This design was run with modified .lib files in place of the original ASAP7 PDK's. Gate delays, capacitances and power were changed (see the excerpt below), so these are not the results of the original ASAP7. The PDK's .lef, .gds and wire RC files are unchanged.

[config.mk]
export PLATFORM = asap7
export DESIGN_NAME = spi_slave
export DESIGN_NICKNAME = d
export VERILOG_FILES = /design/src/rtl/spi_slave.sv
export SDC_FILE = /design/constraint.sdc
export NUM_CORES = 1
export LEC_CHECK = 0
export ABC_AREA = 1
export BC_NLDM_LIB_FILES = /design/modified/asap7sc7p5t_AO_RVT_FF_nldm_211120.lib /design/modified/asap7sc7p5t_INVBUF_RVT_FF_nldm_220122.lib /design/modified/asap7sc7p5t_OA_RVT_FF_nldm_211120.lib /design/modified/asap7sc7p5t_SIMPLE_RVT_FF_nldm_211120.lib /design/modified/asap7sc7p5t_SEQ_RVT_FF_nldm_220123.lib
export BUFFER_PORTS_ARGS = -buffer_cell BUFx2_ASAP7_75t_R
export CAP_MARGIN = 10
export CORE_MARGIN = 1
export CORE_UTILIZATION = 63
export CORNER = BC
export CTS_CLUSTER_SIZE = 24
export DETAILED_ROUTE_END_ITERATION = 8
export PLACE_DENSITY = 0.86
export SETUP_SLACK_MARGIN = 20.0
export SYNTH_ARGS = -nofsm -noshare
export SYNTH_HDL_FRONTEND = slang
export SYNTH_SLANG_ARGS = --single-unit
[constraint.sdc]
# times in ps, capacitances in fF
create_clock -name i_clk -period 710 [get_ports i_clk]
set_input_delay 0 -clock i_clk [delete_from_list [all_inputs] [get_ports i_clk]]
set_output_delay 0 -clock i_clk [all_outputs]
set_load 0.5 [all_outputs]
[src/rtl/spi_slave.sv]
// SPI mode-0 responder, MSB first, 8-bit frames, fully oversampled in the i_clk domain.
// Buffered TX byte goes out on MISO; each received byte is offered through a ready/read handshake.
module spi_slave #(
    parameter logic [7:0] DEFAULT_TX  = 8'hFF,
    parameter int         SYNC_STAGES = 2
) (
    input  logic       i_clk,
    input  logic       i_rst,
    input  logic       i_SCLK,
    input  logic       i_SS,
    input  logic       i_MOSI,
    output logic       o_MISO,
    input  logic [7:0] i_DIN,
    input  logic       i_LD_DIN,
    output logic       o_DIN_EMPTY,
    output logic [7:0] o_MOSI_DATA,
    output logic       o_DATA_READY,
    input  logic       i_DATA_READ,
    output logic       o_OVERRUN,
    output logic       o_BUSY
);

    typedef enum logic [1:0] {IDLE, LOAD, SHIFT, RELOAD} state_t;

    state_t                 state_q, state_d;
    logic [SYNC_STAGES-1:0] sck_sync_q, sck_sync_d;
    logic [SYNC_STAGES-1:0] ss_sync_q, ss_sync_d;
    logic [SYNC_STAGES-1:0] mosi_sync_q, mosi_sync_d;
    logic                   sck_prev_q, sck_prev_d;
    logic                   ss_prev_q, ss_prev_d;
    logic [2:0]             bit_cnt_q, bit_cnt_d;
    logic [7:0]             tx_sr_q, tx_sr_d;
    logic [6:0]             rx_sr_q, rx_sr_d;
    logic [7:0]             tx_buf_q, tx_buf_d;
    logic [7:0]             mosi_data_q, mosi_data_d;
    logic                   din_empty_q, din_empty_d;
    logic                   ready_q, ready_d;
    logic                   overrun_q, overrun_d;

    logic sck_s, ss_s, mosi_s;
    logic sck_rise, sck_fall, ss_fall, ss_rise;
    logic load_tx;

    assign sck_s    = sck_sync_q[SYNC_STAGES-1];
    assign ss_s     = ss_sync_q[SYNC_STAGES-1];
    assign mosi_s   = mosi_sync_q[SYNC_STAGES-1];
    assign sck_rise = sck_s & ~sck_prev_q;
    assign sck_fall = ~sck_s & sck_prev_q;
    assign ss_fall  = ~ss_s & ss_prev_q;
    assign ss_rise  = ss_s & ~ss_prev_q;

    assign o_MISO       = tx_sr_q[7];
    assign o_DIN_EMPTY  = din_empty_q;
    assign o_MOSI_DATA  = mosi_data_q;
    assign o_DATA_READY = ready_q;
    assign o_OVERRUN    = overrun_q;
    assign o_BUSY       = (state_q != IDLE);

    always_comb begin
        sck_sync_d  = {sck_sync_q[SYNC_STAGES-2:0], i_SCLK};
        ss_sync_d   = {ss_sync_q[SYNC_STAGES-2:0], i_SS};
        mosi_sync_d = {mosi_sync_q[SYNC_STAGES-2:0], i_MOSI};
        sck_prev_d  = sck_s;
        ss_prev_d   = ss_s;
        state_d     = state_q;
        bit_cnt_d   = bit_cnt_q;
        tx_sr_d     = tx_sr_q;
        rx_sr_d     = rx_sr_q;
        tx_buf_d    = tx_buf_q;
        mosi_data_d = mosi_data_q;
        din_empty_d = din_empty_q;
        ready_d     = ready_q;
        overrun_d   = overrun_q;
        load_tx     = 1'b0;

        if (i_LD_DIN) begin
            tx_buf_d    = i_DIN;
            din_empty_d = 1'b0;
        end
        if (i_DATA_READ) begin
            ready_d   = 1'b0;
            overrun_d = 1'b0;
        end

        // SS release aborts whatever byte is in flight, in any state
        if (ss_rise) begin
            state_d   = IDLE;
            bit_cnt_d = 3'd0;
        end else begin
            case (state_q)
                IDLE: begin
                    if (ss_fall) state_d = LOAD;
                end
                LOAD: begin
                    load_tx   = 1'b1;
                    bit_cnt_d = 3'd0;
                    state_d   = SHIFT;
                end
                SHIFT: begin
                    if (sck_rise) begin
                        rx_sr_d = {rx_sr_q[5:0], mosi_s};
                        if (bit_cnt_q == 3'd7) begin
                            mosi_data_d = {rx_sr_q, mosi_s};
                            ready_d     = 1'b1;
                            if (ready_q && !i_DATA_READ) overrun_d = 1'b1;
                            bit_cnt_d   = 3'd0;
                            state_d     = RELOAD;
                        end else begin
                            bit_cnt_d = bit_cnt_q + 3'd1;
                        end
                    end else if (sck_fall && bit_cnt_q != 3'd0) begin
                        tx_sr_d = {tx_sr_q[6:0], 1'b0};
                    end
                end
                RELOAD: begin
                    if (sck_fall) begin
                        load_tx = 1'b1;
                        state_d = SHIFT;
                    end
                end
                default: state_d = IDLE;
            endcase
        end

        // A same-cycle i_LD_DIN keeps the buffer full with the new byte
        if (load_tx) begin
            if (!din_empty_q) begin
                tx_sr_d = tx_buf_q;
                if (!i_LD_DIN) din_empty_d = 1'b1;
            end else begin
                tx_sr_d = DEFAULT_TX;
            end
        end
    end

    always_ff @(posedge i_clk or posedge i_rst) begin
        if (i_rst) begin
            sck_sync_q  <= '0;
            ss_sync_q   <= '1;
            mosi_sync_q <= '0;
            sck_prev_q  <= 1'b0;
            ss_prev_q   <= 1'b1;
            state_q     <= IDLE;
            bit_cnt_q   <= 3'd0;
            tx_sr_q     <= DEFAULT_TX;
            rx_sr_q     <= '0;
            tx_buf_q    <= '0;
            mosi_data_q <= '0;
            din_empty_q <= 1'b1;
            ready_q     <= 1'b0;
            overrun_q   <= 1'b0;
        end else begin
            sck_sync_q  <= sck_sync_d;
            ss_sync_q   <= ss_sync_d;
            mosi_sync_q <= mosi_sync_d;
            sck_prev_q  <= sck_prev_d;
            ss_prev_q   <= ss_prev_d;
            state_q     <= state_d;
            bit_cnt_q   <= bit_cnt_d;
            tx_sr_q     <= tx_sr_d;
            rx_sr_q     <= rx_sr_d;
            tx_buf_q    <= tx_buf_d;
            mosi_data_q <= mosi_data_d;
            din_empty_q <= din_empty_d;
            ready_q     <= ready_d;
            overrun_q   <= overrun_d;
        end
    end

endmodule

[asap7_excerpts/config.mk]
# Some lines of asap7/config.mk
# The design's config.mk overrides what is set with ?=.
export DONT_USE_CELLS          = *x1p*_ASAP7* *xp*_ASAP7*
export DONT_USE_CELLS          += SDF* ICG*
export PLACE_DENSITY ?= 0.60
export MIN_ROUTING_LAYER       ?= M2
export MIN_CLK_ROUTING_LAYER   ?= M4
export MAX_ROUTING_LAYER       ?= M7
[asap7_excerpts/tech.lef]
# Some lines of asap7/lef/asap7_tech_1x_201209.lef
LAYER M2
  TYPE ROUTING ;
  DIRECTION HORIZONTAL ;
  WIDTH 0.018 ;
  PITCH 0.045 0.036 ;
END M2
LAYER M3
  TYPE ROUTING ;
  DIRECTION VERTICAL ;
  PITCH 0.036 ;
  WIDTH 0.018 ;
END M3
LAYER M4
  TYPE ROUTING ;
  DIRECTION HORIZONTAL ;
  PITCH 0.048 ;
  WIDTH 0.024 ;
END M4
LAYER M5
  TYPE ROUTING ;
  DIRECTION VERTICAL ;
  PITCH 0.048 ;
  WIDTH 0.024 ;
END M5
LAYER M6
  TYPE ROUTING ;
  DIRECTION HORIZONTAL ;
  PITCH 0.064 ;
  WIDTH 0.032 ;
END M6
LAYER M7
  TYPE ROUTING ;
  DIRECTION VERTICAL ;
  PITCH 0.064 ;
  WIDTH 0.032 ;
  TYPE ROUTING ;
  DIRECTION VERTICAL ;
END M7
# Some lines of asap7/lef/asap7sc7p5t_28_R_1x_220121a.lef
SITE asap7sc7p5t
  CLASS CORE ;
  SIZE 0.054 BY 0.270 ;
END asap7sc7p5t
[asap7_excerpts/setRC.tcl]
# Some lines of asap7/setRC.tcl
# Resistance in kohm and capacitance in fF, per um of wire. Final timing uses extracted values instead.
set_layer_rc -layer M2 -resistance 4.62311E-02 -capacitance 1.84542E-01
set_layer_rc -layer M3 -resistance 3.63251E-02 -capacitance 1.53955E-01
set_layer_rc -layer M4 -resistance 2.03083E-02 -capacitance 1.89434E-01
set_layer_rc -layer M5 -resistance 1.93005E-02 -capacitance 1.71593E-01
set_layer_rc -layer M6 -resistance 1.18619E-02 -capacitance 1.76146E-01
set_layer_rc -layer M7 -resistance 1.25311E-02 -capacitance 1.47030E-01
set_wire_rc -signal -resistance 3.23151E-02 -capacitance 1.73323E-01
set_wire_rc -clock -resistance 5.13971E-02 -capacitance 1.44549E-01
[asap7_excerpts/modified/cells.lib]
/* modified .lib: these are not the original PDK's values */
/* An excerpt, not the whole library; the values are the modified ones that the flow read. Cells:
   for some kinds of gate, the type with the most instances after synthesis of the first run. It
   also covers part of the worst setup path after layout of the first run. Delay tables are given
   for some arcs of that path, cut to the rows and columns near its slews and loads. Of an arc's
   conditions, only those that set its delay on the path are kept. The other tables are samples, cut
   to their first index points. All files have the units and conditions of the first. Everything
   else is left out. */
/* /design/modified/asap7sc7p5t_AO_RVT_FF_nldm_211120.lib (modified) */
library (asap7sc7p5t_AO_RVT_FF_nldm_211120) {
  delay_model : table_lookup;
  capacitive_load_unit (1,ff);
  leakage_power_unit : "1pW";
  time_unit : "1ps";
  voltage_unit : "1V";
  nom_voltage : 0.77;
  lu_table_template (delay_template_7x7_x1) {
    variable_1 : input_net_transition;
    variable_2 : total_output_net_capacitance;
  }
  cell (AO21x1_ASAP7_75t_R) {
    area : 0.08748;
    leakage_power () {
      value : 95.9577;
    }
    pin (Y) {
      direction : output;
      function : "(A1 * A2) + (B)";
      max_capacitance : 46.08;
      timing () {
        related_pin : "A1";
        timing_sense : positive_unate;
        timing_type : combinational;
        cell_rise (delay_template_7x7_x1) {
          index_1 ("5, 10");
          index_2 ("0.72, 1.44");
          values ( \
            "14.6435, 17.345", \
            "15.6862, 18.392" \
          );
        }
      }
    }
    pin (A1) {
      direction : input;
      capacitance : 0.533207;
      rise_capacitance : 0.533207;
      fall_capacitance : 0.525973;
    }
    pin (A2) {
      direction : input;
      capacitance : 0.545389;
      rise_capacitance : 0.545389;
      fall_capacitance : 0.545241;
    }
    pin (B) {
      direction : input;
      capacitance : 0.545638;
      rise_capacitance : 0.539063;
      fall_capacitance : 0.545638;
    }
  }
}
/* /design/modified/asap7sc7p5t_INVBUF_RVT_FF_nldm_220122.lib (modified) */
library (asap7sc7p5t_INVBUF_RVT_FF_nldm_211120) {
  lu_table_template (delay_template_7x7_x1) {
    variable_1 : input_net_transition;
    variable_2 : total_output_net_capacitance;
  }
  cell (BUFx2_ASAP7_75t_R) {
    area : 0.0729;
    leakage_power () {
      value : 64.3642;
    }
    pin (Y) {
      direction : output;
      function : "A";
      max_capacitance : 92.16;
      timing () {
        related_pin : "A";
        timing_sense : positive_unate;
        timing_type : combinational;
        cell_fall (delay_template_7x7_x1) {
          index_1 ("20, 40");
          index_2 ("1.44, 2.88, 5.76");
          values ( \
            "22.6983, 25.4743, 30.2104", \
            "28.6414, 31.5791, 36.4768" \
          );
        }
      }
    }
    pin (A) {
      direction : input;
      capacitance : 0.652057;
      rise_capacitance : 0.652057;
      fall_capacitance : 0.651678;
    }
  }
  cell (INVx1_ASAP7_75t_R) {
    area : 0.04374;
    leakage_power () {
      value : 44.358;
    }
    pin (Y) {
      direction : output;
      function : "!A";
      max_capacitance : 46.08;
      timing () {
        related_pin : "A";
        timing_sense : negative_unate;
        timing_type : combinational;
        cell_fall (delay_template_7x7_x1) {
          index_1 ("20, 40, 80, 160");
          index_2 ("1.44, 2.88");
          values ( \
            "9.85539, 13.9281", \
            "12.6262, 18.1335", \
            "16.0292, 23.3004", \
            "19.9868, 29.743" \
          );
        }
      }
    }
    pin (A) {
      direction : input;
      capacitance : 0.799948;
      rise_capacitance : 0.799903;
      fall_capacitance : 0.799948;
    }
  }
}
/* /design/modified/asap7sc7p5t_OA_RVT_FF_nldm_211120.lib (modified) */
library (asap7sc7p5t_OA_RVT_FF_nldm_211120) {
  lu_table_template (delay_template_7x7_x1) {
    variable_1 : input_net_transition;
    variable_2 : total_output_net_capacitance;
  }
  power_lut_template (power_template_7x7_x1) {
    variable_1 : input_transition_time;
    variable_2 : total_output_net_capacitance;
  }
  cell (OAI21x1_ASAP7_75t_R) {
    area : 0.11664;
    leakage_power () {
      value : 114.468;
    }
    pin (Y) {
      direction : output;
      function : "(!A1 * !A2) + (!B)";
      max_capacitance : 46.08;
      timing () {
        related_pin : "B";
        timing_sense : negative_unate;
        timing_type : combinational;
        when : "(!A1 * A2)";
        cell_fall (delay_template_7x7_x1) {
          index_1 ("80, 160");
          index_2 ("0.72, 1.44");
          values ( \
            "15.0438, 18.3846", \
            "18.8857, 23.3794" \
          );
        }
      }
      internal_power () {
        related_pin : "B";
        when : "(!A1 * A2)";
        rise_power (power_template_7x7_x1) {
          index_1 ("5, 10");
          index_2 ("0.72, 1.44, 2.88");
          values ( \
            "0.739746, 0.75405, 0.773944", \
            "0.722609, 0.73124, 0.749478" \
          );
        }
      }
    }
    pin (A1) {
      direction : input;
      capacitance : 0.991368;
      rise_capacitance : 0.991368;
      fall_capacitance : 0.979936;
    }
    pin (A2) {
      direction : input;
      capacitance : 0.863136;
      rise_capacitance : 0.862088;
      fall_capacitance : 0.863136;
    }
    pin (B) {
      direction : input;
      capacitance : 1.10311;
      rise_capacitance : 1.10262;
      fall_capacitance : 1.10311;
    }
  }
}
/* /design/modified/asap7sc7p5t_SIMPLE_RVT_FF_nldm_211120.lib (modified) */
library (asap7sc7p5t_SIMPLE_RVT_FF_nldm_250407) {
  lu_table_template (delay_template_7x7) {
    variable_1 : input_net_transition;
    variable_2 : total_output_net_capacitance;
  }
  power_lut_template (power_template_7x7) {
    variable_1 : input_transition_time;
    variable_2 : total_output_net_capacitance;
  }
  cell (NAND2x1_ASAP7_75t_R) {
    area : 0.08748;
    cell_leakage_power : 71.5623;
    leakage_power () {
      value : 71.5623;
    }
    pin (Y) {
      direction : output;
      function : "(!A) + (!B)";
      max_capacitance : 46.08;
      internal_power () {
        related_pin : "B";
        rise_power (power_template_7x7) {
          index_1 ("5, 10");
          index_2 ("0.72, 1.44");
          values ( \
            "0.287481, 0.31431", \
            "0.2622, 0.285476" \
          );
        }
      }
    }
    pin (A) {
      direction : input;
      capacitance : 1.01424;
      rise_capacitance : 1.01424;
      fall_capacitance : 0.982591;
    }
    pin (B) {
      direction : input;
      capacitance : 1.01572;
      rise_capacitance : 1.0142;
      fall_capacitance : 1.01572;
    }
  }
  cell (NAND3x1_ASAP7_75t_R) {
    area : 0.16038;
    pin (Y) {
      direction : output;
      function : "(!A) + (!B) + (!C)";
      max_capacitance : 46.08;
      timing () {
        related_pin : "B";
        timing_sense : negative_unate;
        timing_type : combinational;
        cell_rise (delay_template_7x7) {
          index_1 ("10, 20, 40");
          index_2 ("5.76, 11.52");
          values ( \
            "28.3405, 45.946", \
            "32.2167, 49.9091", \
            "40.1843, 57.8851" \
          );
        }
      }
      timing () {
        related_pin : "C";
        timing_sense : negative_unate;
        timing_type : combinational;
        cell_rise (delay_template_7x7) {
          index_1 ("20, 40, 80");
          index_2 ("11.52, 23.04");
          values ( \
            "51.9108, 86.9789", \
            "60.0002, 95.0964", \
            "76.2954, 111.425" \
          );
        }
      }
    }
    pin (A) {
      direction : input;
      capacitance : 1.33544;
      rise_capacitance : 1.33129;
      fall_capacitance : 1.33544;
    }
    pin (B) {
      direction : input;
      capacitance : 1.29904;
      rise_capacitance : 1.29904;
      fall_capacitance : 1.25686;
    }
    pin (C) {
      direction : input;
      capacitance : 1.25341;
      rise_capacitance : 1.25341;
      fall_capacitance : 1.20669;
    }
  }
  cell (NOR2x1_ASAP7_75t_R) {
    area : 0.08748;
    cell_leakage_power : 44.9554;
    leakage_power () {
      value : 44.9554;
    }
    pin (Y) {
      direction : output;
      function : "(!A * !B)";
      max_capacitance : 46.08;
      timing () {
        related_pin : "A";
        timing_sense : negative_unate;
        timing_type : combinational;
        cell_rise (delay_template_7x7) {
          index_1 ("5, 10");
          index_2 ("0.72, 1.44, 2.88");
          values ( \
            "9.40427, 12.0226, 17.1436", \
            "11.0935, 13.7954, 18.942" \
          );
        }
      }
    }
    pin (A) {
      direction : input;
      capacitance : 1.10033;
      rise_capacitance : 1.06328;
      fall_capacitance : 1.10033;
    }
    pin (B) {
      direction : input;
      capacitance : 1.11523;
      rise_capacitance : 1.11523;
      fall_capacitance : 1.11325;
    }
  }
  cell (TIEHIx1_ASAP7_75t_R) {
    area : 0.04374;
    cell_leakage_power : 0.778361;
    leakage_power () {
      value : 0.778361;
    }
    pin (H) {
      direction : output;
      function : "1";
    }
  }
  cell (XOR2x2_ASAP7_75t_R) {
    area : 0.16038;
    cell_leakage_power : 140.371;
    leakage_power () {
      value : 140.371;
    }
    pin (Y) {
      direction : output;
      function : "(A * !B) + (!A * B)";
      max_capacitance : 92.16;
      timing () {
        related_pin : "A";
        timing_sense : non_unate;
        timing_type : combinational;
        cell_rise (delay_template_7x7) {
          index_1 ("5, 10, 20");
          index_2 ("1.44, 2.88, 5.76");
          values ( \
            "31.9204, 35.4929, 41.5742", \
            "33.948, 37.5262, 43.6064", \
            "37.4744, 41.0555, 47.1395" \
          );
        }
      }
    }
    pin (A) {
      direction : input;
      capacitance : 0.806619;
      rise_capacitance : 0.744162;
      fall_capacitance : 0.806619;
    }
    pin (B) {
      direction : input;
      capacitance : 0.876209;
      rise_capacitance : 0.876209;
      fall_capacitance : 0.870912;
    }
  }
}
/* /design/modified/asap7sc7p5t_SEQ_RVT_FF_nldm_220123.lib (modified) */
library (asap7sc7p5t_SEQ_RVT_FF_nldm_220123) {
  lu_table_template (delay_template_7x7) {
    variable_1 : input_net_transition;
    variable_2 : total_output_net_capacitance;
  }
  power_lut_template (passive_power_template_7x1) {
    variable_1 : input_transition_time;
  }
  cell (DFFASRHQNx1_ASAP7_75t_R) {
    area : 0.37908;
    leakage_power () {
      value : 268.846;
    }
    pin (QN) {
      direction : output;
      function : "IQN";
      max_capacitance : 46.08;
      timing () {
        related_pin : "CLK";
        timing_sense : non_unate;
        timing_type : rising_edge;
        cell_rise (delay_template_7x7) {
          index_1 ("20, 40");
          index_2 ("2.88, 5.76");
          values ( \
            "78.3387, 93.3412", \
            "84.4276, 99.4289" \
          );
        }
      }
    }
    pin (CLK) {
      direction : input;
      capacitance : 0.427679;
      rise_capacitance : 0.427679;
      fall_capacitance : 0.427514;
      internal_power () {
        when : "(!D * !RESETN * !SETN * !QN)";
        rise_power (passive_power_template_7x1) {
          index_1 ("5, 10");
          values ( \
            "0.545235, 0.537346" \
          );
        }
      }
    }
    pin (D) {
      direction : input;
      capacitance : 0.529915;
      rise_capacitance : 0.529915;
      fall_capacitance : 0.527434;
    }
    pin (RESETN) {
      direction : input;
      capacitance : 0.682473;
      rise_capacitance : 0.682473;
      fall_capacitance : 0.680258;
    }
    pin (SETN) {
      direction : input;
      capacitance : 0.989791;
      rise_capacitance : 0.987793;
      fall_capacitance : 0.989791;
    }
    ff (IQN,IQNN) {
      clear : "!SETN";
      clocked_on : "CLK";
      next_state : "!D";
      preset : "!RESETN";
    }
  }
}
The following results are with the modified .lib, not the original.
# Word level (Yosys, flattened, before mapping)
# Index checks and enable logic that the tools add are counted.
# classes
addsub	1
eq_ne	10
n_mux	34
n_bitwise	9
n_reduce_logical	14
# op_table
operator	count
$mux W8	6
$mux W1	17
$ne A3 B3 Y1 const B	4
$reduce_and A4 Y1	3
$mux W2	5
$mux W3	3
$pmux W2 S4	1
$pmux W3 S2	1
$reduce_bool A2 Y1	3
$reduce_bool A3 Y1	2
$not A1 Y1	5
$and A1 B1 Y1	4
$eq A2 B2 Y1 const B	2
$ne A2 B1 Y1 const B	2
$add A3 B1 Y3 const B	1
$eq A3 B3 Y1 const B	1
$reduce_and A3 Y1	1
$eq A2 B1 Y1 const B	1
$logic_and A1 B1 Y1	2
$logic_not A2 Y1	1
$pmux W1 S2	1
$reduce_and A2 Y1	1
$logic_not A1 Y1	1
# word_totals
ff_bits	47
inputBits	15
out_inout_bits	13

# Depth between registers and ports, before layout
# Gate-level depths: netlist of the first run.
# depth
ltp_word	8
ltp_mapped	8

# Least setup slack after synthesis of the first run
# OpenSTA, ideal clock, no wires.
# synth_timing
path_type	reg2reg
from	reg state_q[0]
to	reg rx_sr_q[6]
setup_ps	22.7
arrival_time_ps	230.6
setup_slack_ps	456.7
path_stages_with_launch	7
synth_period_minus_slack_ps	253.3
cell_sequence	DFFASRHQNx1 -> NAND2x1 -> AOI21x1 -> BUFx3 -> NAND2x2 -> BUFx3 -> OA21x2
# synth_between
elab_chain_cells	2
# synth_lines
item	line	rtl
from (decl)	25	state_t state_q, state_d;
from (signal assigned)	158	state_q <= state_d;
$eq A2 B2 Y1	90	case (state_q)
$reduce_and A3 Y1 (no source line)	-	
to (signal assigned)	161	rx_sr_q <= rx_sr_d;
to (decl)	33	logic [6:0] rx_sr_q, rx_sr_d;
# No other way between the ends.
# A chain may end at the register's enable or synchronous reset.

# Final worst setup path of the first run
# layout_timing
from	reg bit_cnt_q[0]
to	reg ready_q (netlist: o_DATA_READY)
# layout_between
elab_chain_cells	5
# layout_lines
item	line	rtl
from (decl)	31	logic [2:0] bit_cnt_q, bit_cnt_d;
from (signal assigned)	159	bit_cnt_q <= bit_cnt_d;
$eq A3 B3 Y1	102	if (bit_cnt_q == 3'd7) begin
$mux W1	102	
$mux W1	100	if (sck_rise) begin
$mux W1	90	
$mux W1	86	if (ss_rise) begin
net ready_d	37	logic ready_q, ready_d;
to (signal assigned)	165	ready_q <= ready_d;
to (decl)	37	
# The timed path passes the listed nets, and every way through them passes these cells.

# Cells and area after synthesis of the first run, for the excerpt's cell types
# synth_cell_usage
cell_type	count	area_um2
OAI21x1	55	6.415
DFFASRHQNx1	47	17.817
INVx1	46	2.012
NAND2x1	30	2.624
AO21x1	14	1.225
NOR2x1	11	0.962
NAND3x1	6	0.962
BUFx2	4	0.292
XOR2x2	1	0.160
TIEHIx1	1	0.044
other types (8)	14	1.545
total	229	34.059

# Worst setup path after layout of the first run, arc by arc
# With extracted wires. A load is pins plus wire; the timer also models wire resistance, so a delay can differ from the table's value at that load.
# layout_launch
path_type	reg2reg
launch_clk_at_ps	51.5
# layout_arcs
cell_type	arc	edge_in_out	input_wire_delay_ps	in_slew_ps	fanout	load_cap_fF	cell_delay_ps	out_arrival_ps
DFFASRHQNx1	CLK to QN	rise to rise	0.0	34.1	4	4.63	91.4	142.8
INVx1	A to Y	rise to fall	0.5	60.5	2	2.28	18.0	161.4
NAND3x1	C to Y	fall to rise	0.1	23.8	11	13.43	57.8	219.4
INVx1	A to Y	rise to fall	3.7	108.8	2	2.61	24.0	247.1
NAND3x1	B to Y	fall to rise	0.1	32.9	9	9.79	49.3	296.5
OAI21x1	B to Y	rise to fall	1.1	90.6	1	0.90	16.4	314.0
BUFx2	A to Y	fall to fall	0.1	20.8	1	0.96	22.0	336.0
# layout_path_end
arrival_time_ps	336.2
required_ps	763.8
setup_slack_ps	427.6

The following results are with the modified .lib, not the original.
==> results.md, run 1 <==
* M3 WL at about 370 um
* Mean Syn Cell Area at ~0.15 um^2
* Core Rows at 26
* Initial core utilization at between 60 and 70%
* Crit path kind: reg -> reg
* Final setup fails at 0
* Setup Total Neg Slack at 0 ps
* Wirelength per Cell at 1.72 um
* R2R Path Start: bit_cnt_q[0]$_DFFE_PP0P_
* H-tree level count at 2
* HP Class: in -> reg
* CP endpoint kind: register
* Max Cap Viol at 0
* Clk slew on worst S/H paths at ~36 ps
* Final hold vios at 0
* Drt first pass iters at 3
* Seq/Total Area, Yosys at between 50% and 60%
* Gr usage total at around a tenth
* Area growth, synth to finish at 28.4%
* Fin area at approximately 44 um^2
* Slew margin rel. at between 60% and 70%
* HPWL Detailed at 365 um
* Post-Syn Area at ~34 um^2
* Fraction of layout cells with a size suffix above 1 at between 20 and 30%
* R2R depth at 6
* DRT M2 WL at ~220 um
* Root Driver: BUFx2
* Worst R2R End: o_DATA_READY$_DFF_PP0_
* Final Util at between 80% and 90%
* Inserted Clock Buffers at 5
* Gpl congestion at ~0.52
* Final min period at ~280 ps
* Maximum vdd drop at around 1.8 mV
* Power Total at 0.374 mW
* RSZ-0062 raised after global routing: no
* First-iteration detailed-routing DRC count at 56
* Input/output buffers at 27
* DP Area at ~40 um^2
* Outcome: completed
* Die Outline Area at 87.5 um^2
* Fin crit share at 39.8%
* DRC Markers at 0
* Leak Pwr at approximately 21 nW
* WHS Path Cells at 4
* Peak Freq at 3540 MHz
* Crit-path max FO at 11
* Critical path required time at approximately 760 ps
* DR vias at between 2000 and 3000
* DRT antenna net count at 0
* R2R Setup Slk at about 430 ps
* Synth cell types at 18
* Post-Syn Instances at 229
* #FFs+latches synth at 47
* Setup crit end: o_DATA_READY$_DFF_PP0_
* Nets@finish at about 380
* Number of I/O pins at 28
* Maximum clock path buffer count at 2
* Syn. warnings at 1
* Vias per inst at a little over 6
* Diodes inserted at 0
* Global route overflow at 0
* Clock Latency Late Sink at ~53 ps
* WHS at roughly 6 ps
* WL M4 at around 100 um
* Worst EP arrival at 336 ps
* Setup skew after layout at 5.17 ps
* CTS tree: done
* Worst Setup Start Kind: register
* Die height at between 9 and 10 um
* Worst-Margin Slew at between 100 and 150 ps
* First-pass GRT wire length at around 1.2 mm
* Clock sinks at 47
* Fill cells at between 150 and 200
* CP Launch Point: bit_cnt_q[0]$_DFFE_PP0P_
* Core area at roughly 51 um^2
* Largest net degree at the start of global routing at 48
* Slew Viols, Final at 0
* WL final at between 700 and 800 um
* Die Wd at roughly 9.4 um
* PD cells at 8550 nW/um^2
* Vias in the first global route at 2380
-- repair_timing --
item	in CTS	in global routing
setup endpoints to repair	0	0
setup buffers	0	0
resized for setup	0	0
endpoints found under the hold margin	61	6
hold buffers	55	2
-- synthesized netlist by cell type (all sizes together) --
| master | count | area, um^2 |
|---|---|---|
| XOR2 | 1 | 0.160 |
| DFFASRHQN | 47 | 17.8 |
| BUF | 7 | 0.612 |
| AOI21 | 2 | 0.233 |
| OA21 | 2 | 0.204 |
| TIEHI | 1 | 0.0437 |
| OAI22 | 2 | 0.292 |
| INV | 49 | 2.22 |
| NAND2 | 32 | 2.92 |
| NAND3 | 6 | 0.962 |
| AO21 | 14 | 1.22 |
| NOR2 | 11 | 0.962 |
| OAI21 | 55 | 6.42 |
-- cells in the final DEF (no fill, tap or decap) --
cell type,n
BUFx2,90
NAND2x1,30
INVx4,1
AOI21x1,2
TIEHIx1,47
NAND2x2,2
OAI21x1,55
INVx1,46
NAND3x1,6
AO21x1,14
OA21x2,2
OAI22x1,2
DFFASRHQNx1,47
NOR2x1,11
INVx2,4
XOR2x2,1
BUFx3,1
-- final cells by class --
type / count / area, um^2 / area share (%)
Sequential cell: 47 / 17.8 / 40.7
Multi-Input combinational cell: 125 / 13.4 / 30.6
Timing Repair Buffer: 85 / 6.21 / 14.2
Inverter: 49 / 2.22 / 5.07
Tie cell: 47 / 2.06 / 4.70
Tap cell: 52 / 1.52 / 3.47
Clock buffer: 6 / 0.437 / 1.00
Clock inverter: 2 / 0.117 / 0.267
-- registers in the layout (all words and copies together) (netlist names) --
name and count:
o_DIN_EMPTY 1, o_MOSI_DATA 8, state_q 2, sck_prev_q 1, rx_sr_q 7, o_DATA_READY 1
tx_buf_q 8, ss_prev_q 1, bit_cnt_q 3, mosi_sync_q 2, tx_sr_q 8, o_OVERRUN 1
sck_sync_q 2, ss_sync_q 2
-- layer usage --
layer | part of all wire, % | up-vias | track usage [%]
M1 | - | 927 | -
M2 | 31 | 1376 | 23.2
M3 | 52 | 238 | 21.7
M4 | 14 | 24 | 3.47
M5 | 2.4 | 0 | 2.45
M6 | 0 | 0 | 0
M7 | 0 | - | 0
-- worst min-delay path by stage --
stage             start                         end  slack, ps
2_1_floorplan    i_MOSI    mosi_sync_q[0]$_DFF_PP0_        -15
6_report       i_LD_DIN       o_DIN_EMPTY$_DFF_PP1_          6
5_1_grt        i_LD_DIN       o_DIN_EMPTY$_DFF_PP1_          5
4_1_cts           i_rst  o_MOSI_DATA[6]$_DFFE_PP0P_        0.2
3_5_place_dp       i_SS      ss_sync_q[0]$_DFF_PP1_         -1
3_3_place_gp     i_MOSI    mosi_sync_q[0]$_DFF_PP0_         -1
-- where the power goes --
part,switching (mW),internal (mW),total [mW]
combinational,0.0712,0.0618,0.133
clock,0.0302,0.0159,0.0461
sequential,0.0230,0.172,0.195
-- kinds of logic (layout without fill, tap and decap cells) --
group / count (synthesis) / after routing / share of synthesized area (%)
simple gates: 49 / 49 / 14.2
buf+inv: 56 / 142 / 8.30
flops: 47 / 47 / 52.3
other cells: 1 / 47 / 0.128
xor+xnor: 1 / 1 / 0.471
compound gates: 75 / 75 / 24.6
-- per-stage QoR --
step | std cells | setup slack (ps)
after floorplan | 275 | 457
after global routing | 413 | 419
after CTS | 411 | 434
after detailed placement | 348 | 443
after global placement | 348 | 446
final | 413 | 428
-- worst max-delay path: stages, from the launching register on --
cell         delay [ps]
DFFASRHQNx1          91
INVx1                18
NAND3x1              58
INVx1                24
NAND3x1              49
OAI21x1              16
BUFx2                22
No activity file was read; power rests on OpenSTA's default activity.
==> run 2: changes to the inputs <==
--- a/config.mk
+++ b/config.mk
@@ -10,11 +10,11 @@
 export BUFFER_PORTS_ARGS = -buffer_cell BUFx2_ASAP7_75t_R
 export CAP_MARGIN = 10
 export CORE_MARGIN = 1
-export CORE_UTILIZATION = 63
+export CORE_UTILIZATION = 53
 export CORNER = BC
 export CTS_CLUSTER_SIZE = 24
 export DETAILED_ROUTE_END_ITERATION = 8
-export PLACE_DENSITY = 0.86
+export PLACE_DENSITY = 0.78
 export SETUP_SLACK_MARGIN = 20.0
 export SYNTH_ARGS = -nofsm -noshare
 export SYNTH_HDL_FRONTEND = slang
==> constraint.sdc (replaced) <==
# times in ps, capacitances in fF
create_clock -name i_clk -period 253 [get_ports i_clk]
set_input_delay 0 -clock i_clk [delete_from_list [all_inputs] [get_ports i_clk]]
set_output_delay 0 -clock i_clk [all_outputs]
set_load 0.5 [all_outputs]
The following results are with the modified .lib, not the original.
==> run 2 against run 1 <==
  * First-iteration DRC count shrank 39%
  * Clock power rose to 2.8 times the previous value
  * Utilization down 12 points
  * Combinational power rose to 3.2 times the previous value
  * Total power rose to 2.9 times the previous value
  * Via count down 6.6%
  * Critical path depth is the same
  * Non-clock buffer count rose by 14
  * Sequential power grew to 2.8 times the previous value
  * Final area up 4.1%
  * Setup slack lost 400 ps
==> results.md, run 2 (synthesized netlist as in run 1, its figures left out) <==
* Peak Freq at 4450 MHz (was 3540 MHz)
* DRT antenna net count at 0 (unchanged)
* First-pass GRT wire length at 999 um (was 1.15 mm)
* Number of I/O pins at 28 (unchanged)
* Setup Total Neg Slack at 0 ps (unchanged)
* Die Outline Area at 100 um^2 (was 87.5 um^2)
* Initial core utilization at 54.8% (was 66.6%)
* Routing usage on M2 at 17.7% (was 23.2%)
* Setup crit end: o_MOSI_DATA[7]$_DFFE_PP0P_ (was o_DATA_READY$_DFF_PP0_)
* Final setup fails at 0 (unchanged)
* PD cells at 24000 nW/um^2 (was 8550 nW/um^2)
* HP Class: in -> async (was in -> reg)
* Kind of cell adding the most delay to the critical path: flip-flops (was simple AND/OR/NAND/NOR gates)
* DRC Markers at 0 (unchanged)
* Critical path required time at 284 ps (was 764 ps)
* Largest net degree at the start of global routing at 31 (was 48)
* Max Cap Viol at 0 (unchanged)
* Final cell count without fillers at 433 (was 413)
* Area growth, synth to finish at 33.6% (was 28.4%)
* Crit path cell chain: INVx1 -> AOI21x1 -> NAND2x2 -> BUFx6f -> OAI21x1 -> OAI21x1 (was INVx1 -> NAND3x1 -> INVx1 -> NAND3x1 -> OAI21x1 -> BUFx2)
* Vias in the first global route at 2301 (was 2380)
* Inserted Clock Buffers at 5 (unchanged)
* Power Total at 1.09 mW (was 0.374 mW)
* Die height at 10.0 um (was 9.35 um)
* Drt first pass iters at 3 (unchanged)
* CTS tree: done (unchanged)
* Outcome: completed (unchanged)
* Gr busiest metal: M2 (unchanged)
* Wirelength per Cell at 1.34 um (was 1.72 um)
* Nets@finish at 389 (was 375)
* Critical Path Max Stage Delay at 85 ps (was 91 ps)
* R2R depth at 6 (unchanged)
* Worst Setup Start Kind: register (unchanged)
* Die Wd at 10.0 um (was 9.35 um)
* Crit-path max FO at 12 (was 11)
* Leak Pwr at 22.1 nW (was 20.7 nW)
* Clock sinks at 47 (unchanged)
* DR vias at 2395 (was 2565)
* Gr usage total at 7.80% (was 10.4%)
* Setup skew after layout at 4.62 ps (was 5.17 ps)
* Worst path depth at 6 (unchanged)
* Clock Latency Late Sink at 52 ps (was 53 ps)
* Worst EP arrival at 256 ps (was 336 ps)
* Maximum clock path buffer count at 2 (unchanged)
* Gpl congestion at 0.555 (was 0.522)
* CP endpoint kind: register (unchanged)
* GR Util M3 at 15.5% (was 21.7%)
* Crit path kind: reg -> reg (unchanged)
* Vias per inst at 5.53 (was 6.21)
* CP Launch Point: ss_sync_q[1]$_DFF_PP1_ (was bit_cnt_q[0]$_DFFE_PP0P_)
* Worst R2R End: o_MOSI_DATA[7]$_DFFE_PP0P_ (was o_DATA_READY$_DFF_PP0_)
* Fill cells at 314 (was 177)
* H-tree level count at 2 (unchanged)
* Final hold vios at 0 (unchanged)
* Critical path's slowest cell: DFFASRHQNx1 (unchanged)
* Crit path buffers/inverters at 2 (was 3)
* Most used cell, CP: OAI21x1
* Maximum vdd drop at 6.39 mV (was 1.82 mV)
* WL final at 579 um (was 709 um)
* Core Rows at 29 (was 26)
* Final min period at 225 ps (was 282 ps)
* Clk slew on worst S/H paths at 35 ps (was 36 ps)
* M4 GRT Util at 2.41% (was 3.47%)
* Root Driver: BUFx2 (unchanged)
* Diodes inserted at 0 (unchanged)
* Global route overflow at 0 (unchanged)
* R2R Setup Slk at 28 ps (was 428 ps)
* HPWL Detailed at 380 um (was 365 um)
* Slew Viols, Final at 0 (unchanged)
* Core area at 62.2 um^2 (was 51.2 um^2)
* Slew margin rel. at 65.4% (was 61.2%)
* Leading cell type in the layout, fill and taps excluded: BUFx2 (unchanged)
* Fraction of layout cells with a size suffix above 1 at 30.9% (was 28.0%)
* Commonest non-fill, non-tap cells in the layout: 89 x BUFx2, 55 x OAI21x1, 47 x INVx1, 47 x DFFASRHQNx1, 47 x TIEHIx1 (was 90 x BUFx2, 55 x OAI21x1, 47 x DFFASRHQNx1, 47 x TIEHIx1, 46 x INVx1)
* RSZ-0062 raised after global routing: no (unchanged)
* Placed instance count at 358 (was 348)
* R2R Path Start: ss_sync_q[1]$_DFF_PP1_ (was bit_cnt_q[0]$_DFFE_PP0P_)
* First-iteration detailed-routing DRC count at 34 (was 56)
* Fin crit share at 88.8% (was 39.8%)
* Worst-Margin Slew at 111 ps (was 124 ps)
* Input/output buffers at 27 (unchanged)
-- run 2: tightest hold or removal path: stages --
cell and delay, ps:
BUFx2 13, BUFx2 15, BUFx2 15, BUFx2 16, INVx1 9, BUFx6f 29
-- run 2: worst min path at each step --
| stage | end | slack (ps) | cells after the start |
|---|---|---|---|
| after floorplan | mosi_sync_q[0]$_DFF_PP0_ | -15 | 0 |
| after global placement | mosi_sync_q[0]$_DFF_PP0_ | -2 | 1 |
| after detailed placement | sck_sync_q[0]$_DFF_PP0_ | -1 | 1 |
| after CTS | rx_sr_q[6]$_DFFE_PP0P_ | 3 | 6 |
| after global routing | rx_sr_q[6]$_DFFE_PP0P_ | 0.6 | 6 |
| final | bit_cnt_q[2]$_DFFE_PP0P_ | 4 | 6 |
-- run 2: where the power goes --
part           internal [mW]  switching (mW)  total, mW
registers              0.483          0.0598      0.542
logic                  0.216           0.203      0.420
clock network         0.0497          0.0817      0.131
-- run 2: stage by stage --
step	area (um^2)	util [%]	setup WS, ps	hold WS, ps
6_report	45.5	73.2	28.4	3.71
4_1_cts	45.0	72.3	21.0	2.79
3_3_place_gp	39.6	63.7	14.1	-1.51
3_5_place_dp	39.6	63.7	12.3	-1.33
5_1_grt	45.5	73.2	21.9	0.579
2_1_floorplan	36.2	-	10.4	-15.5
-- run 2: routing by layer --
layer | part of all wire [%] | wire length, um
M2 | 36 | 207
M3 | 51 | 293
M4 | 9.7 | 56
M5 | 3.8 | 22
M6 | 0 | 0
M7 | 0 | 0
-- run 2: final cells by class --
type	instances	area, um^2	area share [%]
tap	58	1.69	3.72
clock buffer	6	0.481	1.06
tie	47	2.06	4.52
timing repair buffer	99	7.67	16.8
sequential	47	17.8	39.1
multi-input combinational	125	13.5	29.6
clock inverter	2	0.102	0.224
inverter	49	2.22	4.87
-- run 2: timing repair --
| item | CTS | global route |
|---|---|---|
| gates resized for setup | 0 | 2 |
| gates cloned | 0 | 0 |
| endpoints found under the setup margin | 19 | 13 |
| pin swaps | 1 | 2 |
| setup buffers | 5 | 5 |
| hold buffers | 57 | 0 |
| endpoints found under the hold margin | 31 | 0 |
==> run 3: changes to the inputs <==
--- a/config.mk
+++ b/config.mk
@@ -9,7 +9,7 @@
 export BC_NLDM_LIB_FILES = /design/modified/asap7sc7p5t_AO_RVT_FF_nldm_211120.lib /design/modified/asap7sc7p5t_INVBUF_RVT_FF_nldm_220122.lib /design/modified/asap7sc7p5t_OA_RVT_FF_nldm_211120.lib /design/modified/asap7sc7p5t_SIMPLE_RVT_FF_nldm_211120.lib /design/modified/asap7sc7p5t_SEQ_RVT_FF_nldm_220123.lib
 export BUFFER_PORTS_ARGS = -buffer_cell BUFx2_ASAP7_75t_R
 export CAP_MARGIN = 10
-export CORE_MARGIN = 1
+export CORE_MARGIN = 1.5
 export CORE_UTILIZATION = 53
 export CORNER = BC
 export CTS_CLUSTER_SIZE = 24
The following results are with the modified .lib, not the original.
==> run 3 against run 2 <==
  * Sequential power is essentially flat
  * Global-route usage down 0.99 points
  * Hold slack got worse by 0.41 ps
  * Count of clock-buffer cells in the layout rose by 1
  * Final cell count rose by 1.4%
  * Non-clock buffer count is 6 higher
  * Clock skew fell by 0.062 ps
  * Setup slack got worse by 8.8 ps
  * Register-to-register slack got worse by 9 ps
  * Sequential share of layout area down 0.47 points
  * Sequential cell count stayed put
  * Critical endpoint is now o_MOSI_DATA[0]$_DFFE_PP0P_
  * Largest power group unchanged
  * Highest routed layer unchanged
==> results.md, run 3 (synthesized netlist as in run 1, its figures left out) <==
* Outcome: completed (unchanged)
* Number of I/O pins at 28 (unchanged)
* Die Wd at 11.0 um (was 10.0 um)
* Initial core utilization at 54.4% (was 54.8%)
* Input/output buffers at 27 (unchanged)
* Inserted Clock Buffers at 5 (unchanged)
* Crit-path max FO at 7 (was 12)
* Kind of cell adding the most delay to the critical path: flip-flops (unchanged)
* Clock sinks at 47 (unchanged)
* Critical Path Max Stage Delay at 85 ps (about the same)
* Most used cell, CP: OAI21x1 (unchanged)
* Core Rows at 29 (unchanged)
* Leak Pwr at 22.6 nW (was 22.1 nW)
* Critical path required time at 285 ps (was 284 ps)
* Setup Total Neg Slack at 0 ps (unchanged)
* Fin area at 46.1 um^2 (was 45.5 um^2)
* Peak Freq at 4280 MHz (was 4450 MHz)
* DR vias at 2524 (was 2395)
* Setup skew after layout at 4.56 ps (was 4.62 ps)
* Max layer used: M5 (unchanged)
* Root Driver: BUFx2 (unchanged)
* Worst path depth at 6 (unchanged)
* Area growth, synth to finish at 35.3% (was 33.6%)
* Gr usage total at 6.80% (was 7.80%)
* Maximum vdd drop at 5.35 mV (was 6.39 mV)
* M3 WL at 343 um (was 293 um)
* Commonest non-fill, non-tap cells in the layout: 91 x BUFx2, 55 x OAI21x1, 47 x DFFASRHQNx1, 47 x TIEHIx1, 46 x INVx1 (was 89 x BUFx2, 55 x OAI21x1, 47 x INVx1, 47 x DFFASRHQNx1, 47 x TIEHIx1)
* RSZ-0062 raised after global routing: yes (was no)
* HP Class: in -> reg (was in -> async)
* WL M4 at 64 um (was 56 um)
* Crit path buffers/inverters at 2 (unchanged)
* Slew Viols, Final at 0 (unchanged)
* Die height at 11.0 um (was 10.0 um)
* Final worst setup slack at 19.6 ps (was 28.4 ps)
* Nets@finish at 395 (was 389)
* Slew margin rel. at 57.8% (was 65.4%)
* First-iteration detailed-routing DRC count at 29 (was 34)
* Clock Latency Late Sink at 52 ps (about the same)
* CTS tree: done (unchanged)
* Max Cap Viol at 0 (unchanged)
* Die Outline Area at 121 um^2 (was 100 um^2)
* Crit path cell chain: INVx1 -> AOI21x1 -> NAND2x2 -> BUFx6f -> OAI21x1 -> OAI21x1 (unchanged)
* Final min period at 233 ps (was 225 ps)
* HPWL Detailed at 399 um (was 380 um)
* Worst Setup Start Kind: register (unchanged)
* DRT M2 WL at 225 um (was 207 um)
* DRT antenna net count at 0 (unchanged)
* Wirelength per Cell at 1.49 um (was 1.34 um)
* Core area at 62.6 um^2 (was 62.2 um^2)
* Worst-Margin Slew at 135 ps (was 111 ps)
* Gpl congestion at 0.524 (was 0.555)
* DRC Markers at 0 (unchanged)
* H-tree level count at 2 (unchanged)
* Diodes inserted at 0 (unchanged)
* Maximum clock path buffer count at 2 (unchanged)
* Leading cell type in the layout, fill and taps excluded: BUFx2 (unchanged)
* Fin crit share at 92.3% (was 88.8%)
* WHS Path Cells at 4
* Vias in the first global route at 2327 (was 2301)
* Clk slew on worst S/H paths at 36 ps (was 35 ps)
* R2R Setup Slk at 20 ps (was 28 ps)
* Fraction of layout cells with a size suffix above 1 at 32.3% (was 30.9%)
* Drt first pass iters at 3 (unchanged)
* CP endpoint kind: register (unchanged)
* Final setup fails at 0 (unchanged)
* Vias per inst at 5.75 (was 5.53)
* First-pass GRT wire length at 1.09 mm (was 999 um)
* Crit path kind: reg -> reg (unchanged)
* Final hold vios at 0 (unchanged)
* PD cells at 24700 nW/um^2 (was 24000 nW/um^2)
* Critical path's slowest cell: DFFASRHQNx1 (unchanged)
* Pre-CTS WS at 6.64 ps (was 12.3 ps)
* Global route overflow at 0 (unchanged)
* Fill cells at 291 (was 314)
* Worst EP arrival at 265 ps (was 256 ps)
* Largest net degree at the start of global routing at 48 (was 31)
* R2R depth at 6 (unchanged)
* DP Area at 39.6 um^2 (about the same)
* WL final at 654 um (was 579 um)
run 3: area by class of cell:
| type | instances | area (um^2) | area share, % |
|---|---|---|---|
| flip-flops and latches | 47 | 17.8 | 38.7 |
| multi-input cells | 125 | 13.5 | 29.3 |
| repair buffers | 105 | 8.18 | 17.8 |
| inverters | 49 | 2.22 | 4.81 |
| tie cells | 47 | 2.06 | 4.46 |
| well taps | 58 | 1.69 | 3.67 |
| clock buffers | 7 | 0.554 | 1.20 |
| clock inverters | 1 | 0.0729 | 0.158 |
run 3: where the power goes:
part	total (mW)	switching, mW	internal, mW
clock	0.140	0.0842	0.0562
sequential	0.541	0.0575	0.483
combinational	0.455	0.216	0.239
run 3: worst paths after layout:
check / from / end
worst max register to register: ss_sync_q[1]$_DFF_PP1_ / o_MOSI_DATA[0]$_DFFE_PP0P_
worst max-delay path: ss_sync_q[1]$_DFF_PP1_ / o_MOSI_DATA[0]$_DFFE_PP0P_
min in group asynchronous: i_rst / o_MOSI_DATA[6]$_DFFE_PP0P_
max in group asynchronous: i_rst / ss_sync_q[1]$_DFF_PP1_
worst min-delay path: i_LD_DIN / o_DIN_EMPTY$_DFF_PP1_
worst min register to register: ss_sync_q[0]$_DFF_PP1_ / ss_sync_q[1]$_DFF_PP1_
run 3: timing repair:
item / CTS / global route
setup buffers: 4 / 10
hold endpoints to repair: 61 / 0
gates resized for setup: 0 / 3
hold buffers: 56 / 0
setup endpoints to repair: 19 / 25
cloned: 0 / 2
pin swaps: 1 / 9
run 3: metal layers:
metal | vias to the layer above | global-route usage, %
M3 | 159 | 13.8
M1 | 967 | -
M4 | 25 | 2.32
M6 | 0 | 0
M5 | 0 | 2.29
M7 | - | 0
M2 | 1373 | 14.8
run 3: stage by stage:
stage	util, %	hold WS, ps	instances	power (mW)
CTS	71.7	1.51	427	1.08
detailed placement	63.4	-1.37	359	0.907
global route	73.6	1.57	439	1.17
global placement	63.4	-1.42	359	0.903
finish	73.6	3.31	439	1.14
floorplan	-	-15.5	275	0.866
run 3: tightest hold or removal path: stages:
cell	delay, ps
BUFx2	12
BUFx2	35
BUFx2	26
AOI21x1	7
